--- config.mk ---
export PLATFORM = ihp-sg13g2
export DESIGN_NAME = seq_event_logger
export DESIGN_NICKNAME = d
export VERILOG_FILES = /design/src/rtl/seq_event_logger.sv
export SDC_FILE = /design/constraint.sdc
export NUM_CORES = 1
export LEC_CHECK = 0
export ABC_AREA = 1
export BUFFER_PORTS_ARGS = -buffer_cell sg13g2_buf_1
export CORE_UTILIZATION = 57
export DETAILED_ROUTE_END_ITERATION = 6
export GPL_TIMING_DRIVEN = 0
export PLACE_DENSITY = 0.89
export REMOVE_ABC_BUFFERS = 1
export SETUP_SLACK_MARGIN = 0.3
export SLEW_MARGIN = 30
export SYNTH_ARGS = -nofsm -noshare
export SYNTH_HDL_FRONTEND = slang
export SYNTH_SLANG_ARGS = --single-unit
--- constraint.sdc ---
create_clock -name clk -period 3.05 [get_ports clk]
set_input_delay 0.4575 -clock clk [delete_from_list [all_inputs] [get_ports clk]]
set_output_delay 0.4575 -clock clk [all_outputs]
set_load 0.02 [all_outputs]
--- src/rtl/seq_event_logger.sv ---
// Timestamps each detection pulse into a small FWFT FIFO, with a saturating
// detection count and a sticky flag for events lost while the FIFO was full.
module seq_event_logger #(
  parameter int TS_WIDTH  = 16,
  parameter int DEPTH     = 4,
  parameter int CNT_WIDTH = 8
) (
  input  logic                       clk,
  input  logic                       rst_n,
  input  logic                       clr,
  input  logic                       detected,
  input  logic                       rd_en,
  output logic [TS_WIDTH-1:0]        rd_data,
  output logic                       rd_valid,
  output logic                       full,
  output logic [$clog2(DEPTH):0]     level,
  output logic [CNT_WIDTH-1:0]       event_count,
  output logic                       overflow
);

  localparam int PW = $clog2(DEPTH);
  localparam int LW = PW + 1;

  logic [TS_WIDTH-1:0] ts;
  logic [TS_WIDTH-1:0] mem [DEPTH];
  logic [PW-1:0]       wr_ptr;
  logic [PW-1:0]       rd_ptr;
  logic [LW-1:0]       level_q;
  logic                pop;
  logic                push;
  logic                drop;
  logic                is_full;

  assign is_full = (level_q == LW'(DEPTH));
  assign pop     = rd_en & (level_q != '0);
  // A pop in the same cycle frees a slot, so a full FIFO can still accept.
  assign push    = detected & (~is_full | pop);
  assign drop    = detected & is_full & ~pop;

  always_ff @(posedge clk or negedge rst_n) begin
    if (!rst_n) begin
      ts          <= '0;
      wr_ptr      <= '0;
      rd_ptr      <= '0;
      level_q     <= '0;
      event_count <= '0;
      overflow    <= 1'b0;
      for (int i = 0; i < DEPTH; i++) mem[i] <= '0;
    end else if (clr) begin
      ts          <= '0;
      wr_ptr      <= '0;
      rd_ptr      <= '0;
      level_q     <= '0;
      event_count <= '0;
      overflow    <= 1'b0;
      for (int i = 0; i < DEPTH; i++) mem[i] <= '0;
    end else begin
      ts <= ts + TS_WIDTH'(1);
      if (push) begin
        mem[wr_ptr] <= ts;
        wr_ptr      <= wr_ptr + PW'(1);
      end
      if (pop) rd_ptr <= rd_ptr + PW'(1);
      if (push && !pop)      level_q <= level_q + LW'(1);
      else if (pop && !push) level_q <= level_q - LW'(1);
      if (drop) overflow <= 1'b1;
      if (detected && (event_count != '1)) event_count <= event_count + CNT_WIDTH'(1);
    end
  end

  assign rd_data  = mem[rd_ptr];
  assign rd_valid = (level_q != '0);
  assign full     = is_full;
  assign level    = level_q;

endmodule

# == After elaboration in Yosys (flattened, before gate mapping) ==
# Index checks and enable logic that the tools add are counted.
# word_totals
ff_bits,96
out_inout_bits,30
wordCells,62
# classes
add_sub_neg,6
magnitude_cmp,3
eq_ne,2
n_mux,20
bitwise_logic,9
n_reduce_logical,12
# op_table
cell,n
two-way mux 64 bit,2
bitwise mux 64 bit,1
two-way mux 16 bit,4
binary-select mux 16 bit (select 2 bit),1
demux 16 bit (select 2 bit),1
adder 16 x 1 -> 16 bit (second input constant),1
two-way mux 8 bit,2
two-way mux 3 bit,3
adder 8 x 1 -> 8 bit (second input constant),1
two-way mux 2 bit,4
inequality test 8 bit (second input constant),1
nonzero test 2 bit,4
greater-or-equal comparator 3 bit (second input constant),2
NOT 2 -> 3 bit,2
nonzero test 3 bit,2
adder 2 x 1 -> 2 bit (second input constant),2
bitwise AND 1 bit,4
logical AND 1 bit,4
adder 3 x 1 -> 3 bit (second input constant),1
equality test 3 bit (second input constant),1
less-than comparator 3 x 1 -> 1 bit (second input constant),1
subtractor 3 x 1 -> 3 bit (second input constant),1
zero test 1 bit,2
two-way mux 1 bit,2
other kinds (2),3

# == Depth between registers and ports, before layout ==
# Gate-level depths: netlist (run 1).
# depth
word_depth,9
depth_mapped,12

# == Worst setup path after synthesis (run 1) ==
# OpenSTA, ideal clock, no wires.
# synth_timing
path_type,reg-to-reg
from,register level_q[0] (netlist: level[0])
to,register mem[10] (netlist bit)
setup_ps,128
arrival_time_ps,1200
slack_ps,1723
path_stages_with_launch,13
n_path_buf,1
period_less_slack_ps,1327
path_cell_list,dfrbpq_1 nor2_1 inv_1 nor2_1 nand2_1 nand2_1 nor2_1 inv_1 nor2_1 nor2_2 inv_1 buf_2 o21ai_1
# synth_via
elab_chain_len,5
elab_cells_between_ends,7
# synth_rtl
item,line,rtl
start: declaration,28,logic [LW-1:0] level_q;
start signal: assignment,64,if (push && !pop) level_q <= level_q + LW'(1);
start signal: assignment,65,else if (pop && !push) level_q <= level_q - LW'(1);
equality test 3 bit,34,assign is_full = (level_q == LW'(DEPTH));
via full,15,"output logic full,"
NOT 1 bit,37,assign push = detected & (~is_full | pop);
OR 1 bit,37,
bitwise AND 1 bit,37,
nonzero test 2 bit (no line),--,
end signal: indexed assignment,60,mem[wr_ptr] <= ts;
end: declaration,25,logic [TS_WIDTH-1:0] mem [DEPTH];
# The timed path passes the listed nets, and every way through them passes these cells.
# A chain may end at the register's enable or synchronous reset.

# == Final worst setup path (run 1) ==
# layout_timing
from,register rd_ptr[0]
to,output rd_data[9]
# layout_via
elab_chain_len,4
# layout_rtl
item,line,rtl
start: declaration,27,logic [PW-1:0] rd_ptr;
start signal: assignment,63,if (pop) rd_ptr <= rd_ptr + PW'(1);
NOT 2 -> 3 bit (not written as such),71,assign rd_data = mem[rd_ptr];
binary-select mux 16 bit (select 2 bit),71,
two-way mux 16 bit (not written as such) (2 in series),71,
end: declaration,13,"output logic [TS_WIDTH-1:0] rd_data,"
# Every way passes these cells. The select of a mux whose other input is x is not followed.

==> results of run 1 <==
power groups by stage:
stage / Combinational (mW) / Clock [mW] / Sequential, mW
global placement: 0.274 / 0 / 1.82
detailed placement: 0.346 / 0 / 1.79
CTS: 0.348 / 0.692 / 1.77
finish: 0.347 / 0.691 / 1.77
floorplan: 0.161 / 0 / 1.81
global route: 0.385 / 0.744 / 1.77
sequential cells by signal, indices dropped and copies added, names as in the netlist:
name	cells
event_count	8
mem	64
wr_ptr	2
overflow	1
level	3
ts	16
rd_ptr	2
path summary, 6_finish.rpt:
check / startpoint / slack (ns) / end
min: mem[12] / 0.29 / mem[12]
min reg2reg: mem[12] / 0.29 / mem[12]
max: rd_ptr[0] / 0.84 / rd_data[9]
min in group asynchronous: rst_n / 0.57 / rd_ptr[1]
max reg2reg: level[0] / 1.05 / mem[26]
max in group asynchronous: rst_n / 2.10 / ts[8]
routing by layer:
layer   part of all wire, %  vias to the layer above  wire length [µm]  GRT usage [%]
Metal3                   41                      170              6570           13.6
Metal5                 0.11                        -                17              0
Metal4                  6.3                        2              1010          0.667
Metal1                    -                     1979                 -              -
Metal2                   53                     1835              8440           25.2
kinds of logic (layout without fill, tap and decap cells):
family	count (synthesis)	in the layout	share of synthesized area, %
compound gates	129	129	14.7
simple gates	211	211	20.4
xor+xnor	1	1	0.177
buf+inv	102	183	7.31
flops	96	96	57.5
worst max-delay path: cells and delay by family, from the launching register on:
kind                   cells  cell delay [ns]
buffers and inverters      6             0.98
DFF                        1             0.20
AOI/OAI and AO/OA          1             0.13
and+or+nand+nor            1             0.09
cell usage in the layout, fill, tap and decap left out, types with 5 or more instances in the layout:
master	count
nand2_1	120
dfrbpq_1	96
buf_1	84
inv_1	79
o21ai_1	71
nor2_1	42
a21oi_1	41
nor3_1	22
a22oi_1	17
buf_8	16
nor2b_1	6
nand2_2	5
final cells by class:
cell class,instances,area (µm²),share of cell area [%]
inverters,82,452,5.00
flip-flops and latches,96,4700,52.0
multi-input cells,341,2880,31.9
repair buffers,84,610,6.74
clock buffers,17,392,4.33
==> metrics.txt, run 1 <==
Min Clock Period, post-route ~2.2 ns; ant diodes 0; Initial Utilization 58.5%; WHS 0.293 ns; critical path cell sequence buf_1, buf_1, inv_1, buf_1, buf_1, nand2_1, a22oi_1, buf_1; max-fanout violation count 1; Sequential Power Share 63.0%; hold_buf cts 0; drt drc 0; Synth-to-Final Area Change 10.4%; Max Cap Viol 0; critical path required time 2.59 ns; Power Density 311 nW/µm²; Worst R2R Path Depth 13; setup tns final 0 ns; min setup slack post-route 0.839 ns; share of cells above drive strength 1 under 10%; Post-CTS Setup Bufs 0; hold crit path type flop to flop; first-pass GRT wire length roughly 26000 µm; Synth top area share 57.5%; Clock Power Share 24.6%; tap cell count 0; GRT Util Overall 9.50%; post-DP HPWL 12100 µm; Die X 155 µm; Power Total 2.81 mW; final hold violations 0; Avg Synthesized Cell Area 15.2 µm²; die area about 24000 µm²; vias per cell 6.43; Setup crit end kind output pin; Synth Register Bits 96; Post-synth top flop dfrbpq_1; initial antenna violation count 0; gr ovfl total 0; Pleak 364 nW; Post-Syn Instances 539; fin cells 620; CTS Buffer Depth 2; Layout Skew 0.00690 ns; Final nets 627; vias post-DR 3986; count leader, synth nand2_1; worst slew pin tran 0.265 ns; critical-path maximum fanout 8; setup violators final 0; nature of the critical path startpoint flop; Core ar. 14000 µm²; CTS tree done; post-cts resize count 0; Net Sw Power roughly 0.57 mW; row cnt 31; Max Clk Rate 0.452 GHz; Wirelength per Cell 25.9 µm; first-iteration detailed-routing DRC count between 300 and 400; vias in the first global route between 3k and 4k; pre-CTS setup slack 0.997 ns; Netlist Area Pre-Place approximately 8200 µm²; largest vdd supply drop 2380 µV; status finished with violations; DP Cell Count approximately 600; Boundary Pins 35; switching share of power 20.5%; max-slew violation count 0; first-pass iteration count of the detailed router 5; Relative slew margins 89.4%; final instance area 9040 µm²; CTS root buf buf_4; CTS Sinks 96; Worst-path clk slew 0.03 ns; largest area contributor in the netlist dfrbpq_1; Yosys warnings 1; Synth top cells by count 120 x nand2_1, 96 x dfrbpq_1, 79 x inv_1; sequential-to-total area share from yosys stat 57.5%; Crit path top cell by count buf_1; htree depth 4; hold depth 2; Clk Latency, worst-skew pair about 0.35 ns; RSZ-0062 raised after global routing false; fill count 645; pin count of the biggest net entering global routing 17; combinational group share of total power 12.4%; failing checks fanout limit; Crit path arrival time ~1.8 ns; CP max stage delay 0.23 ns; cell internal pwr around 2.2 mW; Yosys cell types 21; slowest CP cell buf_1; ANT nets after route 0; dpl cell area between 8000 and 9000 µm²; Num CTS Buffers 17; GPL Wtd Cong 0.463; Buffers on Ports 34; fin crit share between 70% and 80%; drt total wl 16000 µm; Layout Utilization between 60% and 70%; Crit Path Class flop to output pin; chip height 155 µm; Synth area leaders dfrbpq_1 57%, nand2_1 11%, o21ai_1 7.9%
Power figures use the tool's default switching activity.
==> run 2: changes to the inputs <==
--- a/config.mk
+++ b/config.mk
@@ -5,12 +5,12 @@
 export SDC_FILE = /design/constraint.sdc
 export NUM_CORES = 1
 export LEC_CHECK = 0
-export ABC_AREA = 1
+export ABC_AREA = 0
 export BUFFER_PORTS_ARGS = -buffer_cell sg13g2_buf_1
 export CORE_UTILIZATION = 57
 export DETAILED_ROUTE_END_ITERATION = 6
 export GPL_TIMING_DRIVEN = 0
-export PLACE_DENSITY = 0.89
+export PLACE_DENSITY = 0.88
 export REMOVE_ABC_BUFFERS = 1
 export SETUP_SLACK_MARGIN = 0.3
 export SLEW_MARGIN = 30
==> constraint.sdc (replaced) <==
create_clock -name clk -period 2.15 [get_ports clk]
set_input_delay 0.3225 -clock clk [delete_from_list [all_inputs] [get_ports clk]]
set_output_delay 0.3225 -clock clk [all_outputs]
set_load 0.02 [all_outputs]
==> run 2 against run 1 <==
The flow still finishes with violations (fanout limit). Count of clock-buffer cells in the layout unchanged. Critical path depth fell by 4. Synthesized cell count down 7.8%. Die area up 8.6%. First-iteration DRC count shrank 30%. Via count fell by 2.3%. Final cell count down 8.9%. Utilization down 3.2 points. Setup slack worse by 0.38 ns. Non-clock buffer count rose by 19. Highest routed layer unchanged.
==> metrics.txt, run 2 <==
Num CTS Buffers 17; combinational group share of total power roughly 7%; xor and xnor area share after synthesis ~2.2%; Die X between 150 and 200 µm; Wirelength per Cell ~30 µm; mux contribution to synthesized area 10.8%; largest area contributor in the netlist dfrbpq_1; ant diodes 0; tap cell count 0; ANT nets after route 0; nature of the critical path startpoint flop; fin crit share 78.5%; RSZ-0062 raised after global routing false; CTS root buf buf_4; worst slew pin tran 0.296 ns; simple-gate area share of the yosys netlist 19.8%; count leader, synth nand2_1; Post-synth top flop dfrbpq_1; Crit path top cell by count buf_1; Netlist Area Pre-Place 9100 µm²; first-pass GRT wire length 27000 µm; die area between 20000 and 30000 µm²; failing checks fanout limit; CTS Buffer Depth 2; final hold violations 0; critical path cell sequence buf_1, buf_2, mux4_1, buf_1; Sequential Power Share approximately two thirds; critical-path maximum fanout 8; first-iteration detailed-routing DRC count 251; post-DP HPWL around 12000 µm; htree depth 4; Synth area leaders dfrbpq_1 52%, nand2_1 8.5%, mux4_1 6.7%; row cnt 33; Core ar. 15700 µm²; max-fanout violation count 1; commonest cells after routing, fill and taps aside 106 x nand2_1, 100 x buf_1, 96 x dfrbpq_1; switching share of power between 10% and 20%; hold_buf cts 0; Clock Power Share 26.7%; Yosys warnings 1; Initial Utilization 58.0%; Pleak about 430 nW; Power Density 383 nW/µm²; Max Clk Rate 0.592 GHz; Largest regs mem x64, ts x16, event_count x8; CP max stage delay slightly below 0.3 ns; Clk Latency, worst-skew pair 0.34 ns; Min Clock Period, post-route 1.69 ns; sequential-to-total area share from yosys stat 51.7%; Crit Path Class flop to output pin; setup violators final 0; gr ovfl total 0; main combinational cell family by area after synthesis simple AND/OR/NAND/NOR gates; Yosys cell types 35; initial antenna violation count 0; Final nets 572; DP Cell Count about 550; vias post-DR 3894; Synth Register Bits 96; Buffers on Ports 34; Max Cap Viol 0; Setup crit end kind output pin; cell internal pwr around 3.1 mW; Top reg by flops mem; pin count of the biggest net entering global routing 17; max-slew violation count 0; Avg Synthesized Cell Area 18.3 µm²; Metal4 WL 1010 µm; Synth top cells by count 106 x nand2_1, 96 x dfrbpq_1, 62 x a21oi_1; GPL Wtd Cong around 0.45; vias per cell slightly below 7; largest vdd supply drop around 6400 µV; first-pass iteration count of the detailed router 4; Net Sw Power 0.573 mW; Worst-path clk slew 0.03 ns; max reg flops between 60 and 70; CTS tree done; Metal2 Wirelength 9100 µm; chip height 161 µm; most common cell after layout, fill and taps aside nand2_1; WHS about 0.28 ns; Layout Utilization about three fifths; drt total wl 16700 µm; drt drc 0; Power Total 3.68 mW; final instance area 9630 µm²; slowest CP cell mux4_1; Boundary Pins 35; fin cells about 570; vias in the first global route 3899; Relative slew margins 88.2%; Layout Skew 0.00477 ns; WL Metal3 6560 µm; share of cells above drive strength 1 6.19%; GRT Util Overall under 10%; Crit path arrival time roughly 1.4 ns; Synth-to-Final Area Change 5.88%; Post-Syn Instances 497; critical path required time ~1.8 ns; CTS Sinks 96; status finished with violations; hold crit path type primary input to flop; compound-cell area share of the yosys netlist 8.34%; Synth top area share 51.7%; dpl cell area 9240 µm²
==> run 2: cell types whose count changed after synthesis, moves of 17 or more <==
cell	delta
inv_1	-72
nor2_1	-18
a21oi_1	+21
nor3_1	-17
o21ai_1	-66
a22oi_1	-17
nor2b_1	+29
==> run 2: worst paths after layout <==
kind | start | endpoint | slack (ns) | cells past startpoint
max in group asynchronous | rst_n | mem[14] | 1.32 | 4
hold reg to reg | overflow | overflow | 0.29 | 2
hold / removal | rd_en | rd_ptr[0] | 0.28 | 4
setup reg to reg | level[0] | mem[35] | 0.51 | 7
setup / recovery | rd_ptr[0] | rd_data[2] | 0.46 | 4
min in group asynchronous | rst_n | ts[9] | 0.48 | 3
==> run 2: worst max-delay path, delay by kind of cell, from the launching register on <==
family	cells	cell delay, ns
muxes	1	0.29
DFF	1	0.17
buffers and inverters	3	0.56
==> run 2: layout make-up <==
type	count	area, µm²
Sequential cell	96	4700
Multi-Input combinational cell	342	3750
Clock buffer	17	392
Inverter	7	38.1
Timing Repair Buffer	103	753
Fill cell	757	6050
==> run 2: stage by stage <==
step	TNS, ns	setup WS [ns]
floorplan	0	0.696
global placement	-54.22	-0.581
detailed placement	0	0.335
CTS	0	0.302
global route	0	0.348
finish	0	0.461
==> run 2: power by group through the flow <==
stage | Sequential (mW) | Clock (mW) | Combinational, mW
4_1_cts | 2.45 | 0.990 | 0.249
3_5_place_dp | 2.48 | 0 | 0.247
3_3_place_gp | 2.51 | 0 | 0.193
2_1_floorplan | 2.49 | 0 | 0.123
5_1_grt | 2.45 | 1.06 | 0.267
6_report | 2.45 | 0.985 | 0.250
==> run 2: per-layer routing <==
metal / share of wire, % / up-vias / GRT usage [%]
Metal2: 54 / 1834 / 25.6
Metal4: 6.1 / 2 / 0.0699
Metal1: - / 1910 / -
Metal5: 0.14 / - / 0
Metal3: 39 / 148 / 12.4
==> run 2: cell families after synthesis <==
family / count (synthesis)
compound gates: 78
buf+inv: 59
xor+xnor: 14
flops: 96
simple gates: 214
mux: 36
==> run 2: what timing repair did <==
item | CTS | global route
endpoints found under the setup margin | 8 | 7
endpoints found under the hold margin | 0 | 0
setup buffers | 0 | 0
resized for setup | 1 | 2
==> run 3: changes to the inputs <==
==> constraint.sdc (replaced) <==
create_clock -name clk -period 1.7 [get_ports clk]
set_input_delay 0.255 -clock clk [delete_from_list [all_inputs] [get_ports clk]]
set_output_delay 0.255 -clock clk [all_outputs]
set_load 0.02 [all_outputs]
==> run 3 against run 2 <==
Register-to-register slack worse by 0.11 ns. Largest power group unchanged. Clock power up 26%. Power up 27%. Sequential power grew 27%. The flow still finishes with violations (fanout limit). First-iteration DRC count increased by 6.0%.
==> metrics.txt, run 3 (synthesis results as in run 2) <==
status finished with violations; failing checks fanout limit; gr ovfl total 0; Synth-to-Final Area Change 8.06%; vias in the first global route 3950; r2r setup slk roughly 0.40 ns; Wirelength per Cell 30.0 µm; initial antenna violation count 0; first-pass iteration count of the detailed router 4; Top reg by flops mem; critical path required time 1.44 ns; CTS Sinks 96; dpl cell area 9240 µm²; Relative slew margins 89.9%; RSZ-0062 raised after global routing true; max-fanout violation count 1; cell internal pwr 3.95 mW; Buffers on Ports 34; Crit Path Class flop to output pin; Power Density roughly 480 nW/µm²; Worst R2R Path Depth 7; share of cells above drive strength 1 10.0%; hold_buf cts 0; final hold violations 0; htree depth 4; Max Cap Viol 0; pin count of the biggest net entering global routing 17; Num CTS Buffers 17; Layout Utilization 62.7%; Final nets 575; largest vdd supply drop 7770 µV; Initial Utilization 58.0%; vias per cell about 7.0; hold crit path type primary input to flop; first-pass GRT wire length roughly 27000 µm; drt total wl 17000 µm; critical-path maximum fanout 8; Min Clock Period, post-route about 1.3 ns; Metal4 usage less than 1%; Clock Power Share a little over a quarter; switching share of power 15.5%; Max Clk Rate between 0.7 and 0.8 GHz; CTS tree done; Pleak ~430 nW; Net Sw Power 0.728 mW; die area 26000 µm²; Layout Skew 0.00282 ns; final instance area just under 10000 µm²; WHS 0.215 ns; FF-to-FF Start level[2]; Core ar. 15700 µm²; most common cell after layout, fill and taps aside nand2_1; Worst-path clk slew roughly 0.03 ns; first-iteration detailed-routing DRC count 266; critical path cell sequence buf_2, mux4_1, buf_1; GPL Wtd Cong 0.452; chip height between 150 and 200 µm; commonest cells after routing, fill and taps aside 106 x nand2_1, 96 x dfrbpq_1, 83 x buf_1; slowest CP cell dfrbpq_1; CTS root buf buf_4; Power Total 4.68 mW; Setup crit end kind output pin; crit path buf inv count 2; max reg flops 64; combinational group share of total power about 7.3%; post-DP HPWL 12400 µm; Largest regs mem x64, ts x16, event_count x8; tap cell count 0; ant diodes 0; Crit path arrival time between 1 and 1.5 ns; r2r endpoint mem[49]; row cnt 33; Clk Latency, worst-skew pair 0.33 ns; GR Metal3 Demand/Resource 12.4%; Boundary Pins 35; nature of the critical path startpoint flop; drt drc 0; max-slew violation count 0; routing usage on Metal2 25.8%; vias post-DR between 3k and 4k; Crit. path cell count 3; end of the critical path rd_data[1]; setup violators final 0; Crit path max-delay family buffers and inverters; CP max stage delay 0.25 ns; Sequential Power Share 66.2%; worst slew pin tran 0.253 ns; ANT nets after route 0; Top Usage Layer GRT Metal2; Die X 161 µm; fin crit share about four fifths; CTS Buffer Depth 2; CP startpoint rd_ptr[1]; GRT Util Overall 9.20%
==> run 3: cell types whose count changed in the layout (fill, tap and decap cells not counted), sizes merged <==
cell / delta
buf: +3
==> run 3: stage by stage <==
step	setup TNS, ns	setup WS, ns	instances
after floorplan	0	0.246	445
after global placement	-119.26	-0.964	479
after detailed placement	-0.238	-0.0471	548
after CTS	0	0.289	566
after global routing	0	0.270	568
final	0	0.371	568
==> run 3: worst register-to-register path, stage delays in order (launching register included) <==
cell,delay (ns)
dfrbpq_1,0.20
buf_2,0.12
nor2b_2,0.16
buf_8,0.11
a21o_2,0.12
or3_1,0.11
buf_4,0.16
mux2_2,0.20
==> run 3: how the worst min path moves through the flow <==
stage               startpoint   endpoint  cells after the start
CTS                      rd_en  rd_ptr[0]                      4
floorplan              mem[32]    mem[32]                      2
finish                   rd_en  rd_ptr[0]                      4
global route             rd_en  rd_ptr[0]                      4
detailed placement    overflow   overflow                      2
global placement       mem[22]    mem[22]                      2
==> run 3: what timing repair did <==
action,in CTS,in global routing
pin swaps,0,2
endpoints found under the setup margin,54,54
setup buffers,1,2
resized for setup,20,16
==> run 3: power groups by stage <==
stage / Clock, mW / Sequential [mW] / Combinational, mW
finish: 1.24 / 3.10 / 0.342
global route: 1.34 / 3.10 / 0.363
CTS: 1.25 / 3.10 / 0.323
detailed placement: 0 / 3.13 / 0.312
global placement: 0 / 3.17 / 0.244
floorplan: 0 / 3.15 / 0.156
==> run 3: cell type report <==
| cell class | instances | area (µm²) |
|---|---|---|
| Inverter | 7 | 38.1 |
| Multi-Input combinational cell | 342 | 3750 |
| Timing Repair Buffer | 106 | 945 |
| Clock buffer | 17 | 392 |
| Fill cell | 730 | 5860 |
| Sequential cell | 96 | 4700 |
==> run 3: layer usage <==
layer,routed length [µm],vias to the layer above,share of wire [%]
Metal1,-,1918,-
Metal2,9340,1860,55
Metal3,6660,165,39
Metal4,984,6,5.8
Metal5,46,-,0.27
